<file path="config.mk">
export PLATFORM = asap7
export DESIGN_NAME = fetch_prefetch_queue_flat
export DESIGN_NICKNAME = d
export VERILOG_FILES = /design/src/rtl/fetch_prefetch_queue_pkg.sv /design/src/rtl/fetch_prefetch_queue_if.sv /design/src/rtl/fetch_prefetch_queue_prefetch_fifo.sv /design/src/rtl/fetch_prefetch_queue.sv /design/src/flat_wrapper.sv
export SDC_FILE = /design/constraint.sdc
export NUM_CORES = 1
export LEC_CHECK = 0
export BUFFER_PORTS_ARGS = -buffer_cell BUFx2_ASAP7_75t_R
export CORE_AREA = 1 1 12.4 12.6
export CORNER = TC
export CTS_BUF_LIST = BUFx2_ASAP7_75t_R
export DETAILED_ROUTE_END_ITERATION = 8
export DIE_AREA = 0 0 13.4 13.6
export PLACE_DENSITY = 0.71
export SETUP_SLACK_MARGIN = 5.0
export SLEW_MARGIN = 20
export SYNTH_ARGS = -nofsm -noshare
export SYNTH_HDL_FRONTEND = slang
export SYNTH_SLANG_ARGS = --single-unit
</file>
<file path="constraint.sdc">
# times in ps, capacitances in fF
create_clock -name Clk -period 1030 [get_ports Clk]
set_clock_uncertainty 5 [all_clocks]
set_input_delay 206 -clock Clk [delete_from_list [all_inputs] [get_ports Clk]]
set_output_delay 206 -clock Clk [all_outputs]
set_load 2 [all_outputs]
</file>
<file path="src/rtl/fetch_prefetch_queue_pkg.sv">
// Shared definitions for the fetch prefetch queue: opcode field layout,
// reset defaults and the pop-size encoding used between top and FIFO.
package fetch_prefetch_queue_pkg;

  localparam int         DEPTH_DEFAULT    = 4;
  localparam logic [7:0] RESET_PC_DEFAULT = 8'h00;
  localparam logic [1:0] IMM_OP_CODE      = 2'b00;

  localparam int OP_HI = 7;
  localparam int OP_LO = 6;

  typedef enum logic [1:0] {
    POP_NONE = 2'd0,
    POP_ONE  = 2'd1,
    POP_TWO  = 2'd2
  } pop_e;

  function automatic logic is_imm_class(input logic [7:0] code, input logic [1:0] imm_op);
    return (code[OP_HI:OP_LO] == imm_op);
  endfunction

endpackage

</file>
<file path="src/rtl/fetch_prefetch_queue_if.sv">
// ROM request/response, redirect and decode-side handshake of the prefetch queue.
interface fetch_prefetch_queue_if #(
  parameter int PC_W = 8
);
  logic            Mem_Req;
  logic [PC_W-1:0] Mem_Addr;
  logic [7:0]      Mem_RData;
  logic            Redirect_Valid;
  logic [PC_W-1:0] Redirect_PC;
  logic            Out_Valid;
  logic            Out_Ready;
  logic [7:0]      Out_Code;
  logic [7:0]      Out_Imm;
  logic [PC_W-1:0] Out_PC;
  logic            Out_ImmSel;

  modport master (
    output Mem_Req, Mem_Addr, Out_Valid, Out_Code, Out_Imm, Out_PC, Out_ImmSel,
    input  Mem_RData, Redirect_Valid, Redirect_PC, Out_Ready
  );

  modport slave (
    input  Mem_Req, Mem_Addr, Out_Valid, Out_Code, Out_Imm, Out_PC, Out_ImmSel,
    output Mem_RData, Redirect_Valid, Redirect_PC, Out_Ready
  );
endinterface

</file>
<file path="src/rtl/fetch_prefetch_queue_prefetch_fifo.sv">
// Byte+address FIFO with single push, pop of one or two entries, flush,
// and peek of the head and the entry behind it.
module prefetch_fifo
  import fetch_prefetch_queue_pkg::*;
#(
  parameter int DEPTH = DEPTH_DEFAULT,
  parameter int PC_W  = 8
) (
  input  logic                         clk,
  input  logic                         rst,
  input  logic                         flush,
  input  logic                         push,
  input  logic [7:0]                   push_byte,
  input  logic [PC_W-1:0]              push_pc,
  input  pop_e                         pop,
  output logic [7:0]                   head_byte,
  output logic [PC_W-1:0]              head_pc,
  output logic [7:0]                   next_byte,
  output logic [$clog2(DEPTH+1)-1:0]   count
);
  localparam int PW = $clog2(DEPTH);
  localparam int CW = $clog2(DEPTH+1);

  logic [7:0]      data_q [DEPTH];
  logic [PC_W-1:0] addr_q [DEPTH];
  logic [PW-1:0]   head;
  logic [PW-1:0]   tail;
  logic [PW-1:0]   next_idx;
  logic [CW-1:0]   pop_len;

  always_comb begin
    pop_len = '0;
    case (pop)
      POP_ONE: pop_len = CW'(1);
      POP_TWO: pop_len = CW'(2);
      default: pop_len = '0;
    endcase
  end

  // Storage has no reset; occupancy is tracked solely by count/pointers.
  always_ff @(posedge clk) begin
    if (push) begin
      data_q[tail] <= push_byte;
      addr_q[tail] <= push_pc;
    end
  end

  always_ff @(posedge clk) begin
    if (rst || flush) begin
      head  <= '0;
      tail  <= '0;
      count <= '0;
    end else begin
      if (push) tail <= tail + PW'(1);
      head  <= head + PW'(pop_len);
      count <= count + CW'(push) - pop_len;
    end
  end

  assign next_idx  = head + PW'(1);
  assign head_byte = data_q[head];
  assign head_pc   = addr_q[head];
  assign next_byte = data_q[next_idx];

endmodule

</file>
<file path="src/rtl/fetch_prefetch_queue.sv">
// Fetch stage: streams ROM bytes into a prefetch FIFO, assembles one- or
// two-byte instructions for decode, and restarts fetch on redirect.
module fetch_prefetch_queue
  import fetch_prefetch_queue_pkg::*;
#(
  parameter int              DEPTH    = DEPTH_DEFAULT,
  parameter int              PC_W     = 8,
  parameter logic [PC_W-1:0] RESET_PC = PC_W'(RESET_PC_DEFAULT),
  parameter logic [1:0]      IMM_OP   = IMM_OP_CODE
) (
  input logic                    Clk,
  input logic                    Reset,
  fetch_prefetch_queue_if.master bus
);
  localparam int CW = $clog2(DEPTH+1);

  logic [PC_W-1:0] pc;
  logic [PC_W-1:0] req_addr;
  logic            inflight;
  logic            reset_q;
  logic [CW-1:0]   count;
  logic [CW:0]     occupancy;
  logic [7:0]      head_byte;
  logic [7:0]      next_byte;
  logic [PC_W-1:0] head_pc;
  logic            mem_req;
  logic            push;
  logic            head_imm;
  logic            avail;
  logic            out_valid;
  logic [7:0]      out_code;
  logic [7:0]      out_imm;
  logic [PC_W-1:0] out_pc;
  logic            out_imm_sel;
  pop_e            pop;

  // Occupancy counts the outstanding response, so a granted request always has a slot.
  assign occupancy = {1'b0, count} + (CW+1)'(inflight);
  assign mem_req   = !reset_q && !bus.Redirect_Valid && (occupancy < (CW+1)'(DEPTH));
  assign push      = inflight && !bus.Redirect_Valid && !Reset;

  assign bus.Mem_Req  = mem_req;
  assign bus.Mem_Addr = pc;

  always_ff @(posedge Clk) begin
    reset_q <= Reset;
  end

  // Clearing inflight on reset/redirect is what kills a stale ROM response.
  always_ff @(posedge Clk) begin
    if (Reset) begin
      pc       <= RESET_PC;
      inflight <= 1'b0;
    end else if (bus.Redirect_Valid) begin
      pc       <= bus.Redirect_PC;
      inflight <= 1'b0;
    end else begin
      inflight <= mem_req;
      if (mem_req) pc <= pc + PC_W'(1);
    end
  end

  always_ff @(posedge Clk) begin
    if (mem_req) req_addr <= pc;
  end

  prefetch_fifo #(
    .DEPTH (DEPTH),
    .PC_W  (PC_W)
  ) u_fifo (
    .clk       (Clk),
    .rst       (Reset),
    .flush     (bus.Redirect_Valid),
    .push      (push),
    .push_byte (bus.Mem_RData),
    .push_pc   (req_addr),
    .pop       (pop),
    .head_byte (head_byte),
    .head_pc   (head_pc),
    .next_byte (next_byte),
    .count     (count)
  );

  always_comb begin
    head_imm    = is_imm_class(head_byte, IMM_OP);
    avail       = head_imm ? (count >= CW'(2)) : (count >= CW'(1));
    out_valid   = avail && !bus.Redirect_Valid;
    out_code    = '0;
    out_imm     = '0;
    out_pc      = '0;
    out_imm_sel = 1'b0;
    pop         = POP_NONE;
    if (out_valid) begin
      out_code    = head_byte;
      out_pc      = head_pc;
      out_imm_sel = head_imm;
      out_imm     = head_imm ? next_byte : 8'h00;
      if (bus.Out_Ready) pop = head_imm ? POP_TWO : POP_ONE;
    end
  end

  assign bus.Out_Valid  = out_valid;
  assign bus.Out_Code   = out_code;
  assign bus.Out_Imm    = out_imm;
  assign bus.Out_PC     = out_pc;
  assign bus.Out_ImmSel = out_imm_sel;

endmodule

</file>
<file path="src/flat_wrapper.sv">
// flat-port wrapper written by rule: the top's interface ports become plain ports
module fetch_prefetch_queue_flat import fetch_prefetch_queue_pkg::*;
#(
  parameter int              DEPTH    = DEPTH_DEFAULT,
  parameter int              PC_W     = 8,
  parameter logic [PC_W-1:0] RESET_PC = PC_W'(RESET_PC_DEFAULT),
  parameter logic [1:0]      IMM_OP   = IMM_OP_CODE
)
  (Clk, Reset, bus_Mem_Req, bus_Mem_Addr, bus_Out_Valid, bus_Out_Code, bus_Out_Imm, bus_Out_PC, bus_Out_ImmSel, bus_Mem_RData, bus_Redirect_Valid, bus_Redirect_PC, bus_Out_Ready);
  fetch_prefetch_queue_if #(.PC_W(PC_W)) bus_i ();
  input logic Clk;
  input logic Reset;
  output wire logic [$bits(bus_i.Mem_Req)-1:0] bus_Mem_Req;
  output wire logic [$bits(bus_i.Mem_Addr)-1:0] bus_Mem_Addr;
  output wire logic [$bits(bus_i.Out_Valid)-1:0] bus_Out_Valid;
  output wire logic [$bits(bus_i.Out_Code)-1:0] bus_Out_Code;
  output wire logic [$bits(bus_i.Out_Imm)-1:0] bus_Out_Imm;
  output wire logic [$bits(bus_i.Out_PC)-1:0] bus_Out_PC;
  output wire logic [$bits(bus_i.Out_ImmSel)-1:0] bus_Out_ImmSel;
  input wire logic [$bits(bus_i.Mem_RData)-1:0] bus_Mem_RData;
  input wire logic [$bits(bus_i.Redirect_Valid)-1:0] bus_Redirect_Valid;
  input wire logic [$bits(bus_i.Redirect_PC)-1:0] bus_Redirect_PC;
  input wire logic [$bits(bus_i.Out_Ready)-1:0] bus_Out_Ready;
  assign bus_Mem_Req = bus_i.Mem_Req;
  assign bus_Mem_Addr = bus_i.Mem_Addr;
  assign bus_Out_Valid = bus_i.Out_Valid;
  assign bus_Out_Code = bus_i.Out_Code;
  assign bus_Out_Imm = bus_i.Out_Imm;
  assign bus_Out_PC = bus_i.Out_PC;
  assign bus_Out_ImmSel = bus_i.Out_ImmSel;
  assign bus_i.Mem_RData = bus_Mem_RData;
  assign bus_i.Redirect_Valid = bus_Redirect_Valid;
  assign bus_i.Redirect_PC = bus_Redirect_PC;
  assign bus_i.Out_Ready = bus_Out_Ready;
  fetch_prefetch_queue #(.DEPTH(DEPTH), .PC_W(PC_W), .RESET_PC(RESET_PC), .IMM_OP(IMM_OP)) u_core (.Clk(Clk), .Reset(Reset), .bus(bus_i));
endmodule
</file>
After elaboration in Yosys (flattened, before gate mapping):

Memory sizes are Yosys's and may differ from the RTL's. A register that Yosys moved wholly into a read port is not among the register bits.
Cells that the tools add are included.

* register bits after elaboration: 25
* bits in latches: 0
* memory bits (writable): 64
* bits in read-only memories: 0
* input bits: 20
* output and inout port bits: 35
* word-level logic and storage cells: 49
* memories: 2

* add/sub/neg operators: 7
* multiply operators: 0
* divide/modulo/power cells: 0
* magnitude comparators: 3
* eq/ne operators: 2
* shift-type cells: 0
* muxes and demuxes: 16
* bitwise logic cells: 0
* reductions and logical operators: 12

Memory list
* u_core.u_fifo.addr_q: depth 4, width 8, read ports 1, clocked after Yosys merged registers in 1, wr ports 1, RTL line fetch_prefetch_queue_prefetch_fifo.sv:25 `logic [PC_W-1:0] addr_q [DEPTH];`
* u_core.u_fifo.data_q: depth 4, width 8, read ports 2, clocked after Yosys merged registers in 1, wr ports 1, RTL line fetch_prefetch_queue_prefetch_fifo.sv:24 `logic [7:0] data_q [DEPTH];`

Operators by type and width (count)
* $mux W8: 6
* $mux W2: 5
* $add A8 B1 Y8 const B: 1
* $logic_and A1 B1 Y1: 5
* $add A2 B1 Y2 const B: 2
* $add A3 B1 Y4: 1
* $lt A4 B3 Y1 const B: 1
* $mux W1: 4
* $pmux W2 S2: 1
* $add A3 B1 Y3: 1
* $ge A3 B1 Y1 const B: 1
* $ge A3 B2 Y1 const B: 1
* $logic_not A1 Y1: 3
* $sub A3 B3 Y3: 1
* $add A2 B2 Y2: 1
* $eq A2 B1 Y1 const B: 1
* $eq A2 B2 Y1 const B: 1
* $logic_not A2 Y1: 1
* $reduce_bool A2 Y1: 1
* $reduce_or A2 Y1: 1
* $logic_or A1 B1 Y1: 1

Logic depth before layout (Yosys ltp):

Gate-level depths: netlist (run 1).

* depth after elaboration: 8
* depth in mapped cells: 12
* gate-level depth less buffers: 9

Modules after synthesis:

From an unflattened synthesis (run 1), not the netlist that was laid out.

* cells, all modules: 553
* area, all modules: 67.987 um2

Modules (own cells, without submodules)
* prefetch_fifo: times used 1, cells each 410, area each 50.695 um2, sequential area each 20.704 um2
* fetch_prefetch_queue: times used 1, cells each 143, area each 17.292 um2, sequential area each 5.249 um2

Worst setup path after synthesis (run 1):

OpenSTA, ideal clock, no wires.

* path type: input to output
* from: input bus_Redirect_Valid
* to: output bus_Out_Code[5]
* data arrival time: 317.1 ps
* data required time: 819.0 ps
* setup slack: 501.9 ps
* cell stages on the path: 4
* path buffers: 2
* cells stage by stage: INVx1 BUFx2 BUFx2 OA211x2

* cells in the longest elaborated chain, start to end: 3

RTL lines
* start: declaration: RTL line flat_wrapper.sv:21 `input wire logic [$bits(bus_i.Redirect_Valid)-1:0] bus_Redirect_Valid;`
* $logic_not A1 Y1: RTL line fetch_prefetch_queue.sv:87 `out_valid = avail && !bus.Redirect_Valid;`
* $logic_and A1 B1 Y1: RTL line fetch_prefetch_queue.sv:87
* $mux W8: RTL line fetch_prefetch_queue.sv:93 `if (out_valid) begin`
* end: declaration: RTL line flat_wrapper.sv:16 `output wire logic [$bits(bus_i.Out_Code)-1:0] bus_Out_Code;`

Every way passes these cells.

==> results of run 1 <==
## critical path, delay by kind of cell, from the launching register on
family	cells	cell delay [ps]
compound gates	3	148
buf+inv	2	157
flops	1	133
simple gates	1	74
## Yosys cell counts, drive strengths merged
cell type / instances
AND2: 41
AND3: 21
AND5: 1
AO21: 31
AO211: 4
AO32: 8
AOI21: 23
AOI211: 6
BUF: 46
DFFHQN: 89
FA: 1
INV: 62
NAND2: 84
NOR2: 8
NOR3: 2
OA21: 46
OA211: 61
OAI21: 2
OR2: 3
OR3: 12
OR4: 2
OR5: 1
XNOR2: 2
XOR2: 1
## where the power goes
part	internal [mW]	total, mW	switching [mW]
clock	0.0111	0.0462	0.0351
sequential	0.113	0.121	0.00797
combinational	0.0196	0.0343	0.0146
## registers in the layout (all words and copies together), names as in the netlist
signal and flops:
u_core.bus.Mem_Addr 8, u_core.inflight 1, u_core.req_addr 8, u_core.reset_q 1, u_core.u_fifo.addr_q 32, u_core.u_fifo.count 3, u_core.u_fifo.data_q 32, u_core.u_fifo.head 2
u_core.u_fifo.tail 2
## layout make-up
class / count / area [um^2] / share of cell area (%)
flip-flops and latches: 89 / 25.98 / 35.62
multi-input cells: 360 / 36.60 / 50.17
clock inverters: 7 / 0.4666 / 0.6396
repair buffers: 55 / 4.024 / 5.517
well taps: 84 / 2.449 / 3.358
inverters: 62 / 2.770 / 3.798
clock buffers: 9 / 0.6561 / 0.8995
## cell usage in the layout, fill, tap and decap left out
| master | instances |
|---|---|
| DFFHQNx1 | 88 |
| NAND2x1 | 84 |
| BUFx2 | 63 |
| INVx1 | 61 |
| OA211x2 | 61 |
| OA21x2 | 46 |
| AND2x2 | 41 |
| AO21x1 | 30 |
| AOI21x1 | 23 |
| AND3x1 | 21 |
| OR3x1 | 12 |
| NOR2x1 | 8 |
| AO32x1 | 8 |
| AOI211x1 | 6 |
| INVx2 | 5 |
| AO211x2 | 4 |
| OR2x2 | 3 |
| INVx5 | 2 |
| OR4x1 | 2 |
| XNOR2x2 | 2 |
| OAI21x1 | 2 |
| NOR3x1 | 2 |
| AO21x2 | 1 |
| AND5x1 | 1 |
| XOR2x2 | 1 |
| OR5x1 | 1 |
| FAx1 | 1 |
| INVx3 | 1 |
| BUFx3 | 1 |
| DFFHQNx3 | 1 |
## metrics by stage
stage	setup WS (ps)	area (um^2)	power [mW]	std cells
detailed placement	310.2	71.82	0.1593	650
finish	225.7	72.94	0.2010	666
global route	190.0	72.94	0.2076	666
CTS	227.0	72.94	0.2017	666
floorplan	501.9	69.08	0.1560	557
global placement	316.8	71.82	0.1589	650
## kinds of logic after synthesis
family / count (synthesis) / synth area share (%)
compound gates: 181 / 29.49
xor+xnor: 3 / 0.6965
fa+ha+maj: 1 / 0.2955
buf+inv: 108 / 9.455
flops: 89 / 37.57
simple gates: 175 / 22.50
## per-layer routing
| layer | part of all wire [%] | vias to the layer above | wire length, um |
|---|---|---|---|
| M3 | 47 | 261 | 616 |
| M5 | 3.4 | 0 | 45 |
| M7 | 0 | - | 0 |
| M1 | - | 1917 | - |
| M2 | 41 | 2620 | 537 |
| M4 | 8.2 | 51 | 107 |
| M6 | 0 | 0 | 0 |
## how the worst max path moves through the flow
stage / start / endpoint / slack (ps) / cells past startpoint
after global placement: u_core.u_fifo.head[1] / bus_Out_PC[4] / 317 / 6
after CTS: u_core.u_fifo.head[1] / bus_Out_PC[0] / 227 / 6
after floorplan: bus_Redirect_Valid / bus_Out_Code[5] / 502 / 4
after global routing: u_core.u_fifo.head[1] / bus_Out_PC[0] / 190 / 6
final: u_core.u_fifo.head[1] / bus_Out_PC[6] / 226 / 6
after detailed placement: u_core.u_fifo.head[1] / bus_Out_PC[0] / 310 / 6
==> results.py, run 1 <==
metrics = {
    "outcome": {
        "status": "complete, no violations",
    },
    "die": {
        "die_w_um": 13.40,
        "rows": 42,
        "die_area_um2": 182.2,
        "initial_core_util_pct": 53.72,
        "coreArea_um2": 128.6,
        "ioPinCount": 55,
        "die_h_um": 13.60,
    },
    "clock_tree": {
        "clockRootBuffer": "BUFx2",
        "cts_tree": "done",
        "h-tree-depth": 3,
        "cts_hold_buf": 0,
        "numCtsBuffers": 9,
        "clk_pin_slew_worst_paths_ps": 46,
        "clock_latency_ps": 69,
        "ctsResizeCount": 0,
        "clockBufferDepth": 2,
        "clkSinkCount": 89,
        "post-cts-setup-buffers": 0,
    },
    "route": {
        "wl_mm": 1.307,
        "remaining_drc_errors": 0,
        "drt-initial-drc-count": 114,
        "wire_per_inst_um": 1.962,
        "ant_nets": 0,
        "routed_via_density": 7.281,
        "first_pass_iters": 4,
        "vias": 4849,
    },
    "critical_path": {
        "endpoint_kind": "output pin",
        "r2r_start": "u_core.u_fifo.head[1]",
        "crit_type": "reg -> out",
        "slowest_stage": "INVx1",
        "r2r_end": "u_core.u_fifo.count[2]",
        "arrival_ps": 593,
        "required_ps": 819,
        "rr_worst_depth": 9,
        "startpoint_type": "flip-flop",
        "path_cells": "INVx1 -> AOI211x1 -> OR4x1 -> AO21x2 -> OA211x2 -> BUFx2",
        "crit_fanout": 29,
        "r2r_slack_ps": 448,
        "slowest_delay_ps": 133,
    },
    "synth": {
        "ys_warn_count": 1,
        "ys_seq_area_share_pct": 37.57,
        "synth_top_area_share_pct": 37.57,
        "syn_area_per_cell_um2": 0.1240,
        "syn-num-nets": 578,
        "yosysTopAreaCell": "DFFHQNx1",
        "synth_cell_types": 28,
        "synth_cells": 557,
        "ys_top_cells_by_area": "DFFHQNx1 38%, NAND2x1 11%, OA211x2 10%, OA21x2 6.8%, AND2x2 5.2%",
        "ys_ff_latch": 89,
        "synthesis.area_um2": 69.08,
    },
    "global_routing": {
        "grt_pass1_vias": 4406,
        "m3_usage_pct": 17.76,
        "busiest_layer": "M2",
        "globalRouteOverflowTotal": 0,
        "grt_util_m4_pct": 2.241,
        "grt_use_total_pct": 9.055,
        "grt_pass1_wl_mm": 2.081,
        "use_m2_pct": 21.04,
        "grt_max_degree": 78,
    },
    "timing": {
        "holdWs_ps": 58.89,
        "rsz0062_at_grt": "false",
        "maxSlewViolCount": 0,
        "period_needed_ps": 804.3,
        "final_hold_viol_count": 0,
        "fin_tns_setup_ps": 0,
        "min_period_over_period_pct": 78.08,
        "max_slew_margin_pct": 17.83,
        "worst_pin_slew_ps": 263.0,
        "setup_viol": 0,
        "fmax_mhz": 1243,
    },
    "place": {
        "dp_hpwl_um": 868.9,
        "gp_congestion": 0.5295,
        "io_buffers": 54,
    },
    "pwr": {
        "p_per_area_nw_per_um2": 2756,
        "p_leak_nw": 69.41,
        "ir_worst_vdd_v": 0.0008532,
    },
    "cells_and_area": {
        "finalNetCount": 598,
        "final_util_pct": 56.72,
        "antenna_cells": 0,
        "drive_gt1_share_pct": 39.86,
        "fillCellCount": 717,
        "area_growth_pct": 5.593,
    },
    "hold_path": {
        "min_from": "u_core.req_addr[6]",
        "hold_class": "reg -> reg",
        "holdPathEnd": "u_core.u_fifo.addr_q[0][6]",
        "hold_depth": 1,
    },
    "job": {
        "drv_cap": 0,
    },
}
Power figures use the tool's default switching activity.
==> inputs of run 2 (changes only) <==
--- a/config.mk
+++ b/config.mk
@@ -5,13 +5,14 @@
 export SDC_FILE = /design/constraint.sdc
 export NUM_CORES = 1
 export LEC_CHECK = 0
+export ABC_AREA = 1
 export BUFFER_PORTS_ARGS = -buffer_cell BUFx2_ASAP7_75t_R
-export CORE_AREA = 1 1 12.4 12.6
+export CORE_AREA = 1 1 12 12.2
 export CORNER = TC
 export CTS_BUF_LIST = BUFx2_ASAP7_75t_R
 export DETAILED_ROUTE_END_ITERATION = 8
-export DIE_AREA = 0 0 13.4 13.6
-export PLACE_DENSITY = 0.71
+export DIE_AREA = 0 0 13 13.2
+export PLACE_DENSITY = 0.75
 export SETUP_SLACK_MARGIN = 5.0
 export SLEW_MARGIN = 20
 export SYNTH_ARGS = -nofsm -noshare
==> constraint.sdc (replaced) <==
# times in ps, capacitances in fF
create_clock -name Clk -period 710 [get_ports Clk]
set_clock_uncertainty 5 [all_clocks]
set_input_delay 142 -clock Clk [delete_from_list [all_inputs] [get_ports Clk]]
set_output_delay 142 -clock Clk [all_outputs]
set_load 2 [all_outputs]
==> results.py, run 2 <==
metrics = {
    "outcome": {
        "status": "complete, no violations",
    },
    "hold_path": {
        "hold_class": "reg -> reg",
        "holdPathEnd": "u_core.u_fifo.addr_q[3][3]",
        "hold_depth": 2,
        "min_from": "u_core.u_fifo.addr_q[3][3]",
    },
    "clock_tree": {
        "clkSinkCount": 89,
        "ctsResizeCount": 0,
        "post-cts-setup-buffers": 0,
        "clockRootBuffer": "BUFx2",
        "clockBufferDepth": 2,
        "cts_tree": "done",
        "clk_pin_slew_worst_paths_ps": 44,
        "cts_hold_buf": 0,
        "h-tree-depth": 3,
        "numCtsBuffers": 9,
        "clock_latency_ps": 69,
    },
    "die": {
        "ioPinCount": 55,
        "coreArea_um2": 121.3,
        "rows": 41,
        "die_area_um2": 171.6,
        "die_h_um": 13.20,
        "die_w_um": 13,
        "initial_core_util_pct": 53.39,
    },
    "pwr": {
        "ir_worst_vdd_v": 0.001976,
        "p_leak_nw": 66.75,
        "p_per_area_nw_per_um2": 4053,
    },
    "critical_path": {
        "r2r_slack_ps": 160,
        "rr_worst_depth": 12,
        "crit_type": "reg -> out",
        "crit_buf_inv": 2,
        "required_ps": 563,
        "crit_fanout": 22,
        "path_cells": "INVx3 -> NOR2x1 -> OAI22x1 -> AOI21x1 -> OAI21x1 -> AOI21x1 -> BUFx2",
        "r2r_start": "u_core.u_fifo.head[1]",
        "slowest_stage": "DFFHQNx1",
        "cp_top_family": "compound AO/OA/AOI/OAI gates",
        "arrival_ps": 485,
        "r2r_end": "u_core.u_fifo.count[2]",
        "slowest_delay_ps": 107,
        "startpoint_type": "flip-flop",
        "worst_path_most_repeated_cell": "AOI21x1",
        "endpoint_kind": "output pin",
    },
    "timing": {
        "maxSlewViolCount": 0,
        "setup_viol": 0,
        "min_period_over_period_pct": 89.00,
        "holdWs_ps": 57.87,
        "final_hold_viol_count": 0,
        "period_needed_ps": 631.9,
        "fin_tns_setup_ps": 0,
        "rsz0062_at_grt": "false",
        "fmax_mhz": 1583,
        "worst_pin_slew_ps": 219.2,
        "max_slew_margin_pct": 31.51,
    },
    "synth": {
        "synth_compound_area_share_pct": 31.77,
        "synthesis.area_um2": 64.79,
        "synth_cells": 512,
        "synth_top_cells_by_count": "92 x AO21x1, 89 x DFFHQNx1, 59 x NOR2x1",
        "synthArstFlopShare_pct": 0,
        "synth_top_area_share_pct": 40.05,
        "ys_top_cells_by_area": "DFFHQNx1 40%, AO21x1 12%, NOR2x1 8.0%, OA21x2 7.6%, NAND2x1 5.4%",
        "syn-num-nets": 533,
        "synth-simple-area-share_pct": 19.01,
        "yosysTopAreaCell": "DFFHQNx1",
        "synth_comb_area_leader": "compound AO/OA/AOI/OAI gates",
        "synthFlopType": "DFFHQNx1",
        "synthXorXnorAreaFrac_pct": 1.238,
        "syn_area_per_cell_um2": 0.1266,
        "ys_seq_area_share_pct": 40.05,
        "ys_ff_latch": 89,
        "synth_cell_types": 31,
        "yosysMostFrequentCell": "AO21x1",
        "synthAdderAreaFrac_pct": 0.3150,
        "ys_warn_count": 1,
    },
    "cells_and_area": {
        "drive_gt1_share_pct": 28.85,
        "area_growth_pct": 8.483,
        "fillCellCount": 645,
        "register_area_um2": 25.95,
        "final_common_cell": "AO21x1",
        "largestRegisters": "u_core.u_fifo.addr_q x32, u_core.u_fifo.data_q x32",
        "multi_input_area_um2": 33.91,
        "layout_common_cells": "92 x AO21x1, 89 x DFFHQNx1, 63 x BUFx2",
        "layout.cells.non_filler": 640,
        "antenna_cells": 0,
        "finalNetCount": 575,
    },
    "route": {
        "wl_m2_um": 480,
        "wire_per_inst_um": 1.858,
        "highest_layer": "M5",
        "vias": 4364,
        "routed_via_density": 6.819,
        "drt-initial-drc-count": 99,
        "remaining_drc_errors": 0,
        "wl_mm": 1.189,
        "ant_nets": 0,
        "wl_m3_um": 569,
        "dr_wl_m4_um": 113,
        "first_pass_iters": 3,
    },
    "place": {
        "dp_hpwl_um": 824.8,
        "dp.cells": 625,
        "gp_congestion": 0.5436,
        "io_buffers": 54,
    },
    "global_routing": {
        "grt_pass1_vias": 4255,
        "grt_pass1_wl_mm": 1.957,
        "grt_use_total_pct": 8.765,
        "grt_max_degree": 33,
        "globalRouteOverflowTotal": 0,
    },
    "job": {
        "drv_cap": 0,
    },
}
[run 2: report_power, final]
| part | switching (mW) | internal (mW) |
|---|---|---|
| sequential | 0.00759 | 0.163 |
| combinational | 0.0235 | 0.0244 |
| clock | 0.0506 | 0.0160 |
| total | 0.0817 | 0.203 |
[run 2: worst max-delay path by stage]
stage,start,to,slack [ps],cells past startpoint
floorplan,bus_Redirect_Valid,bus_Mem_Req,277,6
global placement,u_core.u_fifo.head[1],bus_Out_PC[1],175,7
detailed placement,u_core.u_fifo.head[1],bus_Out_PC[6],164,7
CTS,u_core.u_fifo.head[1],bus_Out_PC[6],78,7
global route,u_core.u_fifo.head[1],bus_Out_PC[6],51,7
finish,u_core.u_fifo.head[1],bus_Out_PC[6],78,7
[run 2: cell families (layout without fill, tap and decap cells)]
family / Yosys count / after routing
AO/OA/AOI/OAI: 202 / 202
XOR/XNOR: 5 / 5
adder cells (fa/ha/maj): 1 / 1
buffers and inverters: 84 / 130
flip-flops: 89 / 89
AND/OR/NAND/NOR: 131 / 131
[run 2: routing by layer]
layer	track usage [%]	vias up
M1	-	1793
M6	0	0
M3	17.06	210
M2	20.16	2332
M7	0	-
M5	2.900	0
M4	2.877	29
[run 2: worst min-delay path, delay by kind of cell, from the launching register on]
kind	cells	cell delay, ps
and+or+nand+nor	1	10
AOI/OAI and AO/OA	1	16
DFF	1	59
[run 2: stage by stage]
step	utilization, %	power [mW]	cell area (um^2)	setup slack, ps
finish	57.92	0.2849	70.29	78.10
global route	57.92	0.2948	70.29	50.59
CTS	57.92	0.2862	70.29	78.37
detailed placement	57.02	0.2249	69.20	164.3
global placement	57.02	0.2245	69.20	174.8
floorplan	-	0.2173	64.79	277.3
[run 2: layout make-up]
| cell class | count | area share, % |
|---|---|---|
| Inverter | 55 | 3.526 |
| Multi-Input combinational cell | 339 | 48.25 |
| Clock inverter | 6 | 0.6223 |
| Timing Repair Buffer | 60 | 6.347 |
| Sequential cell | 89 | 36.92 |
| Clock buffer | 9 | 0.9334 |
| Tap cell | 82 | 3.402 |
